`config.mk`:
```
export PLATFORM = asap7
export DESIGN_NAME = apb_cmd_master_flat
export DESIGN_NICKNAME = d
export VERILOG_FILES = /design/src/rtl/apb_cmd_master_if.sv /design/src/rtl/apb_cmd_master.sv /design/src/flat_wrapper.sv
export SDC_FILE = /design/constraint.sdc
export NUM_CORES = 1
export LEC_CHECK = 0
export BUFFER_PORTS_ARGS = -buffer_cell BUFx4_ASAP7_75t_R
export CAP_MARGIN = 20
export CORE_ASPECT_RATIO = 1.2
export CORE_UTILIZATION = 45
export CORNER = BC
export CTS_BUF_LIST = BUFx4_ASAP7_75t_R BUFx8_ASAP7_75t_R
export DETAILED_ROUTE_END_ITERATION = 7
export PLACE_DENSITY = 0.76
export SYNTH_ARGS = -nofsm -noshare
export SYNTH_HDL_FRONTEND = slang
export SYNTH_SLANG_ARGS = --single-unit
```
`constraint.sdc`:
```
# times in ps, capacitances in fF
create_clock -name clk -period 190 [get_ports clk]
set_input_delay 19 -clock clk [delete_from_list [all_inputs] [get_ports clk]]
set_output_delay 19 -clock clk [all_outputs]
set_load 2 [all_outputs]
```
`src/rtl/apb_cmd_master_if.sv`:
```
// rtl/apb_cmd_master_if.sv - command, response and APB3 signal bundle for apb_cmd_master
interface apb_cmd_master_if #(
    parameter int ADDR_W = 10,
    parameter int DATA_W = 32
);
    // command stream
    logic              cmd_valid_i;
    logic              cmd_ready_o;
    logic              cmd_write_i;
    logic [ADDR_W-1:0] cmd_addr_i;
    logic [DATA_W-1:0] cmd_wdata_i;

    // response stream
    logic              rsp_valid_o;
    logic              rsp_ready_i;
    logic [DATA_W-1:0] rsp_rdata_o;
    logic              rsp_err_o;

    // APB3 initiator side
    logic              psel_o;
    logic              penable_o;
    logic [ADDR_W-1:0] paddr_o;
    logic              pwrite_o;
    logic [DATA_W-1:0] pwdata_o;
    logic              pready_i;
    logic [DATA_W-1:0] prdata_i;
    logic              pslverr_i;

    modport master (
        input  cmd_valid_i, cmd_write_i, cmd_addr_i, cmd_wdata_i,
        output cmd_ready_o,
        output rsp_valid_o, rsp_rdata_o, rsp_err_o,
        input  rsp_ready_i,
        output psel_o, penable_o, paddr_o, pwrite_o, pwdata_o,
        input  pready_i, prdata_i, pslverr_i
    );

    modport slave (
        output cmd_valid_i, cmd_write_i, cmd_addr_i, cmd_wdata_i,
        input  cmd_ready_o,
        input  rsp_valid_o, rsp_rdata_o, rsp_err_o,
        output rsp_ready_i,
        input  psel_o, penable_o, paddr_o, pwrite_o, pwdata_o,
        output pready_i, prdata_i, pslverr_i
    );
endinterface

```
`src/rtl/apb_cmd_master.sv`:
```
// rtl/apb_cmd_master.sv - single-outstanding APB3 initiator driven by a command/response stream
module apb_cmd_master #(
    parameter int ADDR_W  = 10,
    parameter int DATA_W  = 32,
    parameter int TIMEOUT = 15
) (
    input  logic clk,
    input  logic reset,
    apb_cmd_master_if.master bus
);
    // Wait counter only ever needs to reach TIMEOUT.
    localparam int CNT_W = ($clog2(TIMEOUT + 1) < 1) ? 1 : $clog2(TIMEOUT + 1);

    typedef enum logic [1:0] {
        IDLE   = 2'd0,
        SETUP  = 2'd1,
        ACCESS = 2'd2,
        RESP   = 2'd3
    } state_t;

    state_t            state;
    state_t            state_nxt;
    logic [CNT_W-1:0]  wait_cnt;
    logic [ADDR_W-1:0] addr_q;
    logic              write_q;
    logic [DATA_W-1:0] wdata_q;
    logic [DATA_W-1:0] rdata_q;
    logic              err_q;

    logic accept;
    logic timeout_hit;

    assign accept      = (state == IDLE) && bus.cmd_valid_i;
    assign timeout_hit = (wait_cnt == CNT_W'(TIMEOUT));

    // State register; reset forces IDLE so psel/penable drop without waiting for a clock.
    always_ff @(posedge clk or posedge reset) begin
        if (reset) begin
            state <= IDLE;
        end else begin
            state <= state_nxt;
        end
    end

    // Next-state: pready completes an ACCESS even in the cycle the timeout would fire.
    always_comb begin
        state_nxt = state;
        case (state)
            IDLE: begin
                if (bus.cmd_valid_i) begin
                    state_nxt = SETUP;
                end
            end
            SETUP: begin
                state_nxt = ACCESS;
            end
            ACCESS: begin
                if (bus.pready_i || timeout_hit) begin
                    state_nxt = RESP;
                end
            end
            RESP: begin
                if (bus.rsp_ready_i) begin
                    state_nxt = IDLE;
                end
            end
            default: begin
                state_nxt = IDLE;
            end
        endcase
    end

    // Command latch, wait counter and response capture.
    always_ff @(posedge clk or posedge reset) begin
        if (reset) begin
            addr_q   <= '0;
            write_q  <= 1'b0;
            wdata_q  <= '0;
            rdata_q  <= '0;
            err_q    <= 1'b0;
            wait_cnt <= '0;
        end else begin
            if (accept) begin
                addr_q  <= bus.cmd_addr_i;
                write_q <= bus.cmd_write_i;
                wdata_q <= bus.cmd_write_i ? bus.cmd_wdata_i : '0;
            end
            if (state == SETUP) begin
                wait_cnt <= '0;
            end
            if (state == ACCESS) begin
                if (bus.pready_i) begin
                    err_q   <= bus.pslverr_i;
                    rdata_q <= (!write_q && !bus.pslverr_i) ? bus.prdata_i : '0;
                end else if (timeout_hit) begin
                    err_q   <= 1'b1;
                    rdata_q <= '0;
                end else begin
                    wait_cnt <= wait_cnt + 1'b1;
                end
            end
        end
    end

    assign bus.cmd_ready_o = (state == IDLE);
    assign bus.psel_o      = (state == SETUP) || (state == ACCESS);
    assign bus.penable_o   = (state == ACCESS);
    assign bus.rsp_valid_o = (state == RESP);
    assign bus.paddr_o     = addr_q;
    assign bus.pwrite_o    = write_q;
    assign bus.pwdata_o    = wdata_q;
    assign bus.rsp_rdata_o = rdata_q;
    assign bus.rsp_err_o   = err_q;
endmodule

```
`src/flat_wrapper.sv`:
```
// flat-port wrapper written by rule: the top's interface ports become plain ports
module apb_cmd_master_flat 
#(
    parameter int ADDR_W  = 10,
    parameter int DATA_W  = 32,
    parameter int TIMEOUT = 15
)
  (clk, reset, bus_cmd_valid_i, bus_cmd_write_i, bus_cmd_addr_i, bus_cmd_wdata_i, bus_cmd_ready_o, bus_rsp_valid_o, bus_rsp_rdata_o, bus_rsp_err_o, bus_rsp_ready_i, bus_psel_o, bus_penable_o, bus_paddr_o, bus_pwrite_o, bus_pwdata_o, bus_pready_i, bus_prdata_i, bus_pslverr_i);
  apb_cmd_master_if #(.ADDR_W(ADDR_W), .DATA_W(DATA_W)) bus_i ();
  input  logic clk;
  input  logic reset;
  input wire logic [$bits(bus_i.cmd_valid_i)-1:0] bus_cmd_valid_i;
  input wire logic [$bits(bus_i.cmd_write_i)-1:0] bus_cmd_write_i;
  input wire logic [$bits(bus_i.cmd_addr_i)-1:0] bus_cmd_addr_i;
  input wire logic [$bits(bus_i.cmd_wdata_i)-1:0] bus_cmd_wdata_i;
  output wire logic [$bits(bus_i.cmd_ready_o)-1:0] bus_cmd_ready_o;
  output wire logic [$bits(bus_i.rsp_valid_o)-1:0] bus_rsp_valid_o;
  output wire logic [$bits(bus_i.rsp_rdata_o)-1:0] bus_rsp_rdata_o;
  output wire logic [$bits(bus_i.rsp_err_o)-1:0] bus_rsp_err_o;
  input wire logic [$bits(bus_i.rsp_ready_i)-1:0] bus_rsp_ready_i;
  output wire logic [$bits(bus_i.psel_o)-1:0] bus_psel_o;
  output wire logic [$bits(bus_i.penable_o)-1:0] bus_penable_o;
  output wire logic [$bits(bus_i.paddr_o)-1:0] bus_paddr_o;
  output wire logic [$bits(bus_i.pwrite_o)-1:0] bus_pwrite_o;
  output wire logic [$bits(bus_i.pwdata_o)-1:0] bus_pwdata_o;
  input wire logic [$bits(bus_i.pready_i)-1:0] bus_pready_i;
  input wire logic [$bits(bus_i.prdata_i)-1:0] bus_prdata_i;
  input wire logic [$bits(bus_i.pslverr_i)-1:0] bus_pslverr_i;
  assign bus_i.cmd_valid_i = bus_cmd_valid_i;
  assign bus_i.cmd_write_i = bus_cmd_write_i;
  assign bus_i.cmd_addr_i = bus_cmd_addr_i;
  assign bus_i.cmd_wdata_i = bus_cmd_wdata_i;
  assign bus_cmd_ready_o = bus_i.cmd_ready_o;
  assign bus_rsp_valid_o = bus_i.rsp_valid_o;
  assign bus_rsp_rdata_o = bus_i.rsp_rdata_o;
  assign bus_rsp_err_o = bus_i.rsp_err_o;
  assign bus_i.rsp_ready_i = bus_rsp_ready_i;
  assign bus_psel_o = bus_i.psel_o;
  assign bus_penable_o = bus_i.penable_o;
  assign bus_paddr_o = bus_i.paddr_o;
  assign bus_pwrite_o = bus_i.pwrite_o;
  assign bus_pwdata_o = bus_i.pwdata_o;
  assign bus_i.pready_i = bus_pready_i;
  assign bus_i.prdata_i = bus_prdata_i;
  assign bus_i.pslverr_i = bus_pslverr_i;
  apb_cmd_master #(.ADDR_W(ADDR_W), .DATA_W(DATA_W), .TIMEOUT(TIMEOUT)) u_core (.clk(clk), .reset(reset), .bus(bus_i));
endmodule
```
==> impl_metrics.tcl, run 1 <==
set metrics [dict create \
    min_from "bus_pready_i" \
    grt-ovfl-total 0 \
    p_leak_nw 41.9 \
    hold_path_class "in2reg" \
    path_class "reg2out" \
    async_flop_share_pct 100 \
    post-route-util_pct 74.0 \
    hold_viol 0 \
    clock_sinks 82 \
    placed_cells 654 \
    ant_nets 0 \
    avgSynthCellArea_um2 0.158 \
    numCtsBuffers 9 \
    io_buffers 160 \
    grt_pass1_vias 4327 \
    drtIter0Drc 88 \
    slew_violations 0 \
    tightest_slew_ps 81.7 \
    vdd_drop_max_v 0.0205 \
    cp-start-kind "flop" \
    yosysWarnings 1 \
    routed_via_density 5.83 \
    max-slew-margin-rel_pct 74.5 \
    layout.nets 772 \
    seq_area_frac_synth_pct 59.2 \
    slowest_stage "DFFASRHQNx1" \
    pre_cts_ws_ps 11.4 \
    design.die.area_um2 164 \
    cp_max_fo 7 \
    seqCellArea_um2 31.1 \
    total_power_mw 3.08 \
    path_cells "BUFx3, BUFx6f, XOR2x2, BUFx4" \
    fin_ws_ps 4.80 \
    reg2reg_depth 5 \
    critPathMaxStageDelay_ps 45 \
    drc 0 \
    r2r_start "u_core.state[1]" \
    placed_area_um2 74.4 \
    ctsLongestPathBuffers 2 \
    grt_pass1_wl_um 2090 \
    holdPathStages 3 \
    min_to "u_core.wait_cnt[2]" \
    clk_latency_ps 47 \
    coreArea_um2 114 \
    rows 43 \
    finish.instance_area_um2 84.4 \
    antenna_cells 0 \
    layout-drive-gt1-share_pct 52.2 \
    gp_congestion 0.542 \
    synth_largest_area_cell "DFFASRHQNx1" \
    setup_viol 0 \
    whs_ps 2.00 \
    cp-end-kind "primary output" \
    period_share_pct 97.5 \
    cts_tree "done" \
    cp_data_required_time_ps 171 \
    synth_ff_type "DFFASRHQNx1" \
    num_vias 4560 \
    yosys-top-cells-count "DFFASRHQNx1 (82), INVx1 (82), AO21x1 (36)" \
    wl_per_cell_um 1.73 \
    status "finished, final reports clean" \
    grtUsageTotal_pct 9.84 \
    dr.pass1.iters 4 \
    grt_max_degree 44 \
    max_cap_viol_count 0 \
    syn_inst 333 \
    clk_pin_slew_ps 18 \
    clock.fmax_ghz 5.40 \
    r2r_end "u_core.bus.rsp_rdata_o[4]" \
    synthesis.area_um2 52.5 \
    dieWidth_um 11.9 \
    die_h_um 13.8 \
    fill_cells 489 \
    finClkSkew_ps 2.65 \
    ys_top_cells_by_area "DFFASRHQNx1 (59%), AO22x2 (8.1%), INVx1 (6.8%), AO21x1 (6.0%), AND3x1 (5.5%)" \
    wirelength_um 1360 \
    tns_ps 0 \
    r2r_slack_ps 16 \
    finalNonFillerCells 782 \
    area_growth_syn_to_layout_pct 60.9 \
    ys_types 29 \
    initial_utilization_pct 46.0 \
    fin_crit_ps 185 \
    htree_levels 3 \
    synth_seq_cells 82 \
    power_density_mw_per_mm2 36500 \
    multi_input_area_um2 16.2 \
    dp_hpwl_um 915 \
    root_buffer "BUFx4" \
    io_pins 161 \
    yosysTopAreaCellShare_pct 59.2 \
    crit_arrival_ps 166 \
]
-- sequential cells by signal (all words and copies together), names as in the netlist --
signal                  cells
u_core.bus.pwdata_o        32
u_core.bus.rsp_rdata_o     32
u_core.bus.paddr_o         10
u_core.wait_cnt             4
u_core.state                2
u_core.bus.pwrite_o         1
u_core.bus.rsp_err_o        1
-- cells by family after synthesis --
group           after synthesis  synth area share (%)
buf+inv                     102                  10.2
compound gates               89                  19.6
flops                        82                  59.2
simple gates                 58                  10.5
xor+xnor                      1                 0.306
other cells                   1                0.0834
-- worst max-delay path, delay by kind of cell, from the launching register on --
kind / cells / cell delay (ps)
XOR/XNOR: 1 / 23
buffers and inverters: 3 / 50
flip-flops: 1 / 45
-- worst max path at each step --
stage                                  start                    endpoint  cells past startpoint
after floorplan                        reset       u_core.bus.paddr_o[0]                      1
after global placement    u_core.wait_cnt[3]  u_core.bus.rsp_rdata_o[23]                      3
after detailed placement  u_core.wait_cnt[3]  u_core.bus.rsp_rdata_o[25]                      3
after CTS                    u_core.state[1]                  bus_psel_o                      4
after global routing         u_core.state[1]                  bus_psel_o                      4
final                        u_core.state[1]                  bus_psel_o                      4
-- cell usage in the layout (no fill, tap or decap), drive strengths merged --
cell / n
AOI221: 1
OAI21: 1
NAND2: 1
AOI211: 1
AND5: 3
AND2: 2
TIEHI: 82
XOR2: 1
NOR2: 2
INV: 88
DFFASRHQN: 82
OA211: 1
AO22: 32
OR2: 11
AOI21: 3
AO211: 2
AO21: 36
AND3: 34
BUF: 295
OA21: 13
OR3: 1
AND4: 1
OR4: 2
NAND3: 1
-- what timing repair did --
| action | CTS | global route |
|---|---|---|
| hold endpoints to repair | 92 | 32 |
| setup endpoints to repair | 3 | 3 |
| cloned | 0 | 1 |
| resized for setup | 0 | 2 |
| pin swaps | 0 | 0 |
| hold buffers | 76 | 32 |
| setup buffers | 2 | 1 |
-- routing by layer --
layer | up-vias | wire [µm] | GRT usage (%)
M6 | 0 | 0 | 0
M7 | - | 0 | 0
M1 | 1712 | - | -
M4 | 71 | 204 | 5.00
M3 | 389 | 635 | 18.3
M5 | 0 | 76 | 4.53
M2 | 2388 | 439 | 21.2
-- final cells by class --
type                       count  share of cell area (%)
clock buffer                  11                    1.50
clock inverter                 5                   0.397
inverter                      83                    4.33
multi-input combinational    149                    19.2
sequential                    82                    36.8
tap                           86                    2.97
tie                           82                    4.25
timing repair buffer         284                    30.5
-- report_power, final --
group	total [mW]	switching, mW	internal [mW]
clock	0.393	0.222	0.171
sequential	1.08	0.0970	0.981
combinational	1.61	0.716	0.897
No activity file was read; power rests on OpenSTA's default activity.
==> run 2: changes to the inputs <==
Settings changed: ABC_AREA from default to 1, PLACE_DENSITY 0.76 to 0.74.
==> run 2 against run 1 <==
  * Combinational power up 22%
  * First-iteration DRC count down 3.4%
  * Flip-flop and latch count stayed put
  * Sequential power increased by 6%
  * Cell area is 12% higher
  * Routed wire length is 14% higher
  * Critical path type unchanged
  * Worst setup slack better by 0.91 ps
  * Register-to-register slack lost 6 ps
  * Hold slack better by 0.85 ps
==> impl_metrics.tcl, run 2 <==
set metrics [dict create \
    path_class "reg2out" \
    synthesis.area_um2 62.6 \
    layout-drive-gt1-share_pct 40.4 \
    wl_m2_um 530 \
    wl_m4_um 163 \
    power_frac_seq_pct 32.4 \
    cts_tree "done" \
    drtIter0Drc 85 \
    io_buffers 160 \
    grt_max_degree 52 \
    grt_pass1_wl_um 2510 \
    avgSynthCellArea_um2 0.138 \
    reg2reg_depth 7 \
    dieWidth_um 12.8 \
    seq_area_frac_synth_pct 49.7 \
    ys_top_cells_by_area "DFFASRHQNx1 (50%), OAI21x1 (12%), INVx1 (8.3%), NOR2x1 (6.6%), AO21x1 (6.2%)" \
    power_density_mw_per_mm2 37300 \
    rsz0062_at_grt "false" \
    clkPwrFrac_pct 11.5 \
    crit_arrival_ps 165 \
    slew_violations 0 \
    post-route-util_pct 69.5 \
    synth_largest_area_cell "DFFASRHQNx1" \
    synth_seq_cells 82 \
    grt_pass1_vias 5213 \
    io_pins 161 \
    numCtsBuffers 9 \
    clk_pin_slew_ps 19 \
    r2r_end "u_core.bus.rsp_rdata_o[8]" \
    synth_ff_type "DFFASRHQNx1" \
    htree_levels 3 \
    die_h_um 14.9 \
    hold_viol 0 \
    wirelength_um 1540 \
    yosysWarnings 1 \
    finClkSkew_ps 3.19 \
    design.die.area_um2 190 \
    dp_hpwl_um 1040 \
    layout_common_cells "BUFx4 (170), INVx1 (118), BUFx2 (118)" \
    r2r_start "u_core.state[1]" \
    p_int_mw 2.13 \
    max_cap_viol_count 0 \
    ys_types 25 \
    root_buffer "BUFx4" \
    drc 0 \
    layout.nets 896 \
    wl_per_cell_um 1.68 \
    initial_utilization_pct 46.1 \
    grtUsageTotal_pct 10.1 \
    clock.fmax_ghz 5.43 \
    ant_nets 0 \
    cp-start-kind "flop" \
    rows 47 \
    clk_latency_ps 48 \
    tightest_slew_ps 95.1 \
    gp_congestion 0.553 \
    grt-ovfl-total 0 \
    hold_path_class "in2async" \
    m3WireLength_um 778 \
    layout_commonest_cell "BUFx4" \
    async_flop_share_pct 100 \
    area_growth_syn_to_layout_pct 50.6 \
    num_vias 5294 \
    clock_sinks 82 \
    routed_via_density 5.79 \
    yosys-top-cells-count "INVx1 (119), DFFASRHQNx1 (82), OAI21x1 (67)" \
    status "finished, final reports clean" \
    power_frac_comb_pct 56.0 \
    r2r_slack_ps 10 \
    setup_viol 0 \
    fin_ws_ps 5.72 \
    yosysTopAreaCellShare_pct 49.7 \
    p_sw_share_pct 39.5 \
    antenna_cells 0 \
    period_share_pct 97.0 \
    vdd_drop_max_v 0.0160 \
    ctsLongestPathBuffers 2 \
    coreArea_um2 136 \
    pre_cts_ws_ps 24.5 \
    power_switching_mw 1.39 \
    fin_crit_ps 184 \
    synth_most_common_cell "INVx1" \
    cp_data_required_time_ps 171 \
    max-slew-margin-rel_pct 70.3 \
    cp_max_fo 4 \
    cp-end-kind "primary output" \
    syn_inst 452 \
    dr.pass1.iters 3 \
    p_leak_nw 46.5 \
    tns_ps 0 \
    fill_cells 654 \
]
-- run 2: cell types whose count changed after synthesis, sizes merged, moves of 8 or more --
cell   change
OAI21     +66
NOR2      +46
INV       +38
AO22      -32
AND3      -31
OR4       +31
OA21      -13
BUF       +11
NAND2     +11
OR2       -11
AO21       +8
-- run 2: what timing repair did --
action,4_1_cts,5_1_grt
resized for setup,2,0
gates cloned,0,0
hold endpoints to repair,120,2
hold buffers,116,2
pin swaps,2,1
setup buffers,8,2
setup endpoints to repair,2,1
-- run 2: cell families (layout without fill, tap and decap cells) --
family | Yosys count | in the layout | synth area share, %
AO/OA/AOI/OAI | 116 | 116 | 19.8
XOR/XNOR | 1 | 1 | 0.256
buffers and inverters | 151 | 438 | 14.7
flip-flops | 82 | 82 | 49.7
other | 1 | 82 | 0.0699
AND/OR/NAND/NOR | 101 | 101 | 15.5
-- run 2: cell type report --
| type | instances | area [µm²] | area share, % |
|---|---|---|---|
| sequential | 82 | 31.1 | 33.0 |
| timing repair buffer | 301 | 27.5 | 29.1 |
| multi-input combinational | 218 | 22.4 | 23.7 |
| inverter | 121 | 5.35 | 5.68 |
| tie | 82 | 3.59 | 3.81 |
| tap | 94 | 2.74 | 2.91 |
| clock buffer | 11 | 1.20 | 1.27 |
| clock inverter | 5 | 0.452 | 0.480 |
-- run 2: routing by layer --
layer	part of all wire [%]	GRT usage, %	vias up
M1	-	-	2039
M2	34	22.1	2781
M3	51	20.8	386
M4	11	2.63	86
M5	4.4	3.63	2
M6	0	0	0
M7	0	0	-
-- run 2: worst max-delay path, stage by stage (launching register included) --
cell,delay (ps)
DFFASRHQNx1,45
BUFx3,20
NAND2x2,11
AND2x4,16
INVx1,5
BUFx4,18
-- run 2: per-stage QoR --
step / std cells / total power [mW] / area (µm²) / hold WS [ps]
2_1_floorplan: 533 / 2.40 / 66.1 / 21.3
3_3_place_gp: 770 / 2.96 / 82.9 / 38.6
3_5_place_dp: 770 / 2.99 / 82.9 / 38.6
4_1_cts: 910 / 3.50 / 93.9 / 0.0855
5_1_grt: 914 / 3.63 / 94.2 / 3.39
6_report: 914 / 3.51 / 94.2 / 2.85
-- run 2: power by group through the flow --
stage          Sequential [mW]  Clock [mW]  Combinational, mW
6_report                  1.14       0.406               1.97
5_1_grt                   1.15       0.427               2.05
2_1_floorplan             1.14           0               1.26
3_5_place_dp              1.17           0               1.82
4_1_cts                   1.14       0.410               1.95
3_3_place_gp              1.16           0               1.80
-- run 2: worst max-delay path by stage --
stage	start	to	slack, ps
4_1_cts	u_core.state[1]	bus_psel_o	3
3_3_place_gp	u_core.wait_cnt[0]	u_core.bus.rsp_rdata_o[5]	26
6_report	u_core.state[1]	bus_psel_o	6
3_5_place_dp	u_core.state[0]	u_core.wait_cnt[1]	24
5_1_grt	u_core.state[0]	bus_psel_o	0.09
2_1_floorplan	reset	u_core.bus.paddr_o[0]	22
==> run 3: changes to the inputs <==
Settings changed: CORE_ASPECT_RATIO 1.2 to 1.25.
==> run 3 against run 2 <==
  * Fmax rose by 0.30%
  * Cell count rose by 0.11%
  * Via count rose by 0.15%
  * Total power fell by 1.2%
  * Count of clock-buffer cells in the layout fell by 1
  * Die area barely moved
  * Critical path depth did not move
  * Sequential power barely moved
  * Non-clock buffer count fell by 1
  * Clock power fell by 5.2%
  * Worst setup slack improved by 0.55 ps
  * Clock skew rose by 0.24 ps
==> impl_metrics.tcl, run 3 (synthesis gave the netlist of run 2 again) <==
set metrics [dict create \
    status "finished, final reports clean" \
    wl_m4_um 148 \
    layout-drive-gt1-share_pct 40.4 \
    slowest_stage "DFFASRHQNx1" \
    wirelength_um 1500 \
    routed_via_density 5.79 \
    r2r_slack_ps 6 \
    antenna_cells 0 \
    cp_max_fo 27 \
    cp_data_required_time_ps 223 \
    path_cells "NOR2x2, NAND2x1, AO21x1, BUFx6f, OAI21x1" \
    root_buffer "BUFx4" \
    period_share_pct 96.7 \
    clk_pin_slew_ps 20 \
    grt_max_degree 41 \
    initial_utilization_pct 46.1 \
    placed_cells 771 \
    htree_levels 3 \
    path_class "reg2reg" \
    num_vias 5302 \
    grt_pass1_wl_um 2450 \
    setup_viol 0 \
    drc 0 \
    slew_violations 0 \
    p_sw_share_pct 39.8 \
    grt-ovfl-total 0 \
    topRoutingLayerUsed "M5" \
    wl_per_cell_um 1.64 \
    total_power_mw 3.47 \
    vdd_drop_max_v 0.0148 \
    power_frac_seq_pct 33.1 \
    ctsLongestPathBuffers 2 \
    reg2reg_depth 5 \
    rows 48 \
    area_growth_syn_to_layout_pct 50.3 \
    max-slew-margin-rel_pct 77.8 \
    cp-start-kind "flop" \
    die_h_um 15.2 \
    power_density_mw_per_mm2 36900 \
    tightest_slew_ps 71.0 \
    numCtsBuffers 9 \
    min_from "bus_rsp_ready_i" \
    r2r_end "u_core.bus.rsp_rdata_o[28]" \
    io_pins 161 \
    fin_crit_ps 184 \
    clock_sinks 82 \
    clk_latency_ps 48 \
    layout_commonest_cell "BUFx4" \
    power_switching_mw 1.38 \
    dr.pass1.iters 2 \
    holdPathStages 5 \
    gp_congestion 0.548 \
    crit_arrival_ps 217 \
    max_cap_viol_count 0 \
    critPathMaxStageDelay_ps 60 \
    wl_m2_um 512 \
    grtUsageTotal_pct 9.78 \
    ant_nets 0 \
    hold_path_class "in2reg" \
    dp_hpwl_um 1020 \
    finalNonFillerCells 915 \
    layout.nets 895 \
    power_frac_comb_pct 55.8 \
    cts_tree "done" \
    dieWidth_um 12.5 \
    finClkSkew_ps 3.44 \
    min_to "u_core.state[0]" \
    layout_common_cells "BUFx4 (168), BUFx2 (119), INVx1 (118)" \
    p_int_mw 2.09 \
    design.die.area_um2 190 \
    r2r_start "u_core.wait_cnt[0]" \
    clock.fmax_ghz 5.44 \
    clkPwrFrac_pct 11.1 \
    cp-end-kind "flop" \
    p_leak_nw 46.3 \
    io_buffers 160 \
    drtIter0Drc 154 \
    grt_pass1_vias 5196 \
    coreArea_um2 136 \
    m3WireLength_um 771 \
    hold_viol 0 \
]
-- run 3: timing repair --
| action | 4_1_cts | 5_1_grt |
|---|---|---|
| resized for setup | 2 | 6 |
| pin swaps | 1 | 2 |
| endpoints found under the setup margin | 2 | 4 |
| hold buffers | 117 | 2 |
| setup buffers | 4 | 5 |
| endpoints found under the hold margin | 93 | 2 |
-- run 3: metrics by stage --
| step | utilization, % | TNS (ps) | hold slack, ps | instance area (µm²) | worst slack [ps] |
|---|---|---|---|---|---|
| 5_1_grt | 69.3 | -0.263 | 1.48 | 94.0 | -0.263 |
| 3_5_place_dp | 61.0 | 0 | 37.8 | 82.8 | 14.2 |
| 6_report | 69.3 | 0 | 3.01 | 94.0 | 6.26 |
| 2_1_floorplan | - | 0 | 21.3 | 66.1 | 22.5 |
| 4_1_cts | 68.7 | 0 | 0.318 | 93.3 | 0.0909 |
| 3_3_place_gp | 61.0 | 0 | 37.8 | 82.8 | 15.0 |
-- run 3: worst max-delay path by stage --
stage | from | end | slack (ps) | cells after the start
6_report | u_core.wait_cnt[0] | u_core.bus.rsp_rdata_o[28] | 6 | 5
3_5_place_dp | u_core.state[1] | u_core.wait_cnt[1] | 14 | 5
2_1_floorplan | reset | u_core.bus.paddr_o[0] | 22 | 1
5_1_grt | u_core.state[1] | bus_rsp_valid_o | -0.3 | 3
4_1_cts | u_core.state[0] | bus_psel_o | 0.09 | 5
3_3_place_gp | u_core.state[1] | u_core.wait_cnt[1] | 15 | 5
-- run 3: layout make-up --
class	count	area [µm²]
Fill cell	662	41.7
Multi-Input combinational cell	218	22.4
Timing Repair Buffer	300	27.3
Tap cell	96	2.80
Sequential cell	82	31.1
Clock buffer	10	1.02
Tie cell	82	3.59
Clock inverter	6	0.510
Inverter	121	5.35
-- run 3: power by group through the flow --
| stage | clock [mW] | combinational (mW) | sequential (mW) |
|---|---|---|---|
| 6_report | 0.385 | 1.94 | 1.15 |
| 5_1_grt | 0.409 | 2.02 | 1.16 |
| 4_1_cts | 0.392 | 1.90 | 1.15 |
| 3_5_place_dp | 0 | 1.79 | 1.18 |
| 3_3_place_gp | 0 | 1.78 | 1.17 |
| 2_1_floorplan | 0 | 1.26 | 1.14 |
-- run 3: per-layer routing --
metal | vias to the layer above | global-route usage, %
M7 | - | 0
M6 | 0 | 0
M5 | 0 | 3.36
M4 | 92 | 3.28
M3 | 367 | 20.7
M2 | 2806 | 20.3
M1 | 2037 | -
-- run 3: worst max-delay path: cells and delay by family (launching register included) --
family	cells	cell delay, ps
buffers and inverters	1	20
AND/OR/NAND/NOR	2	33
flip-flops	1	60
AO/OA/AOI/OAI	2	37
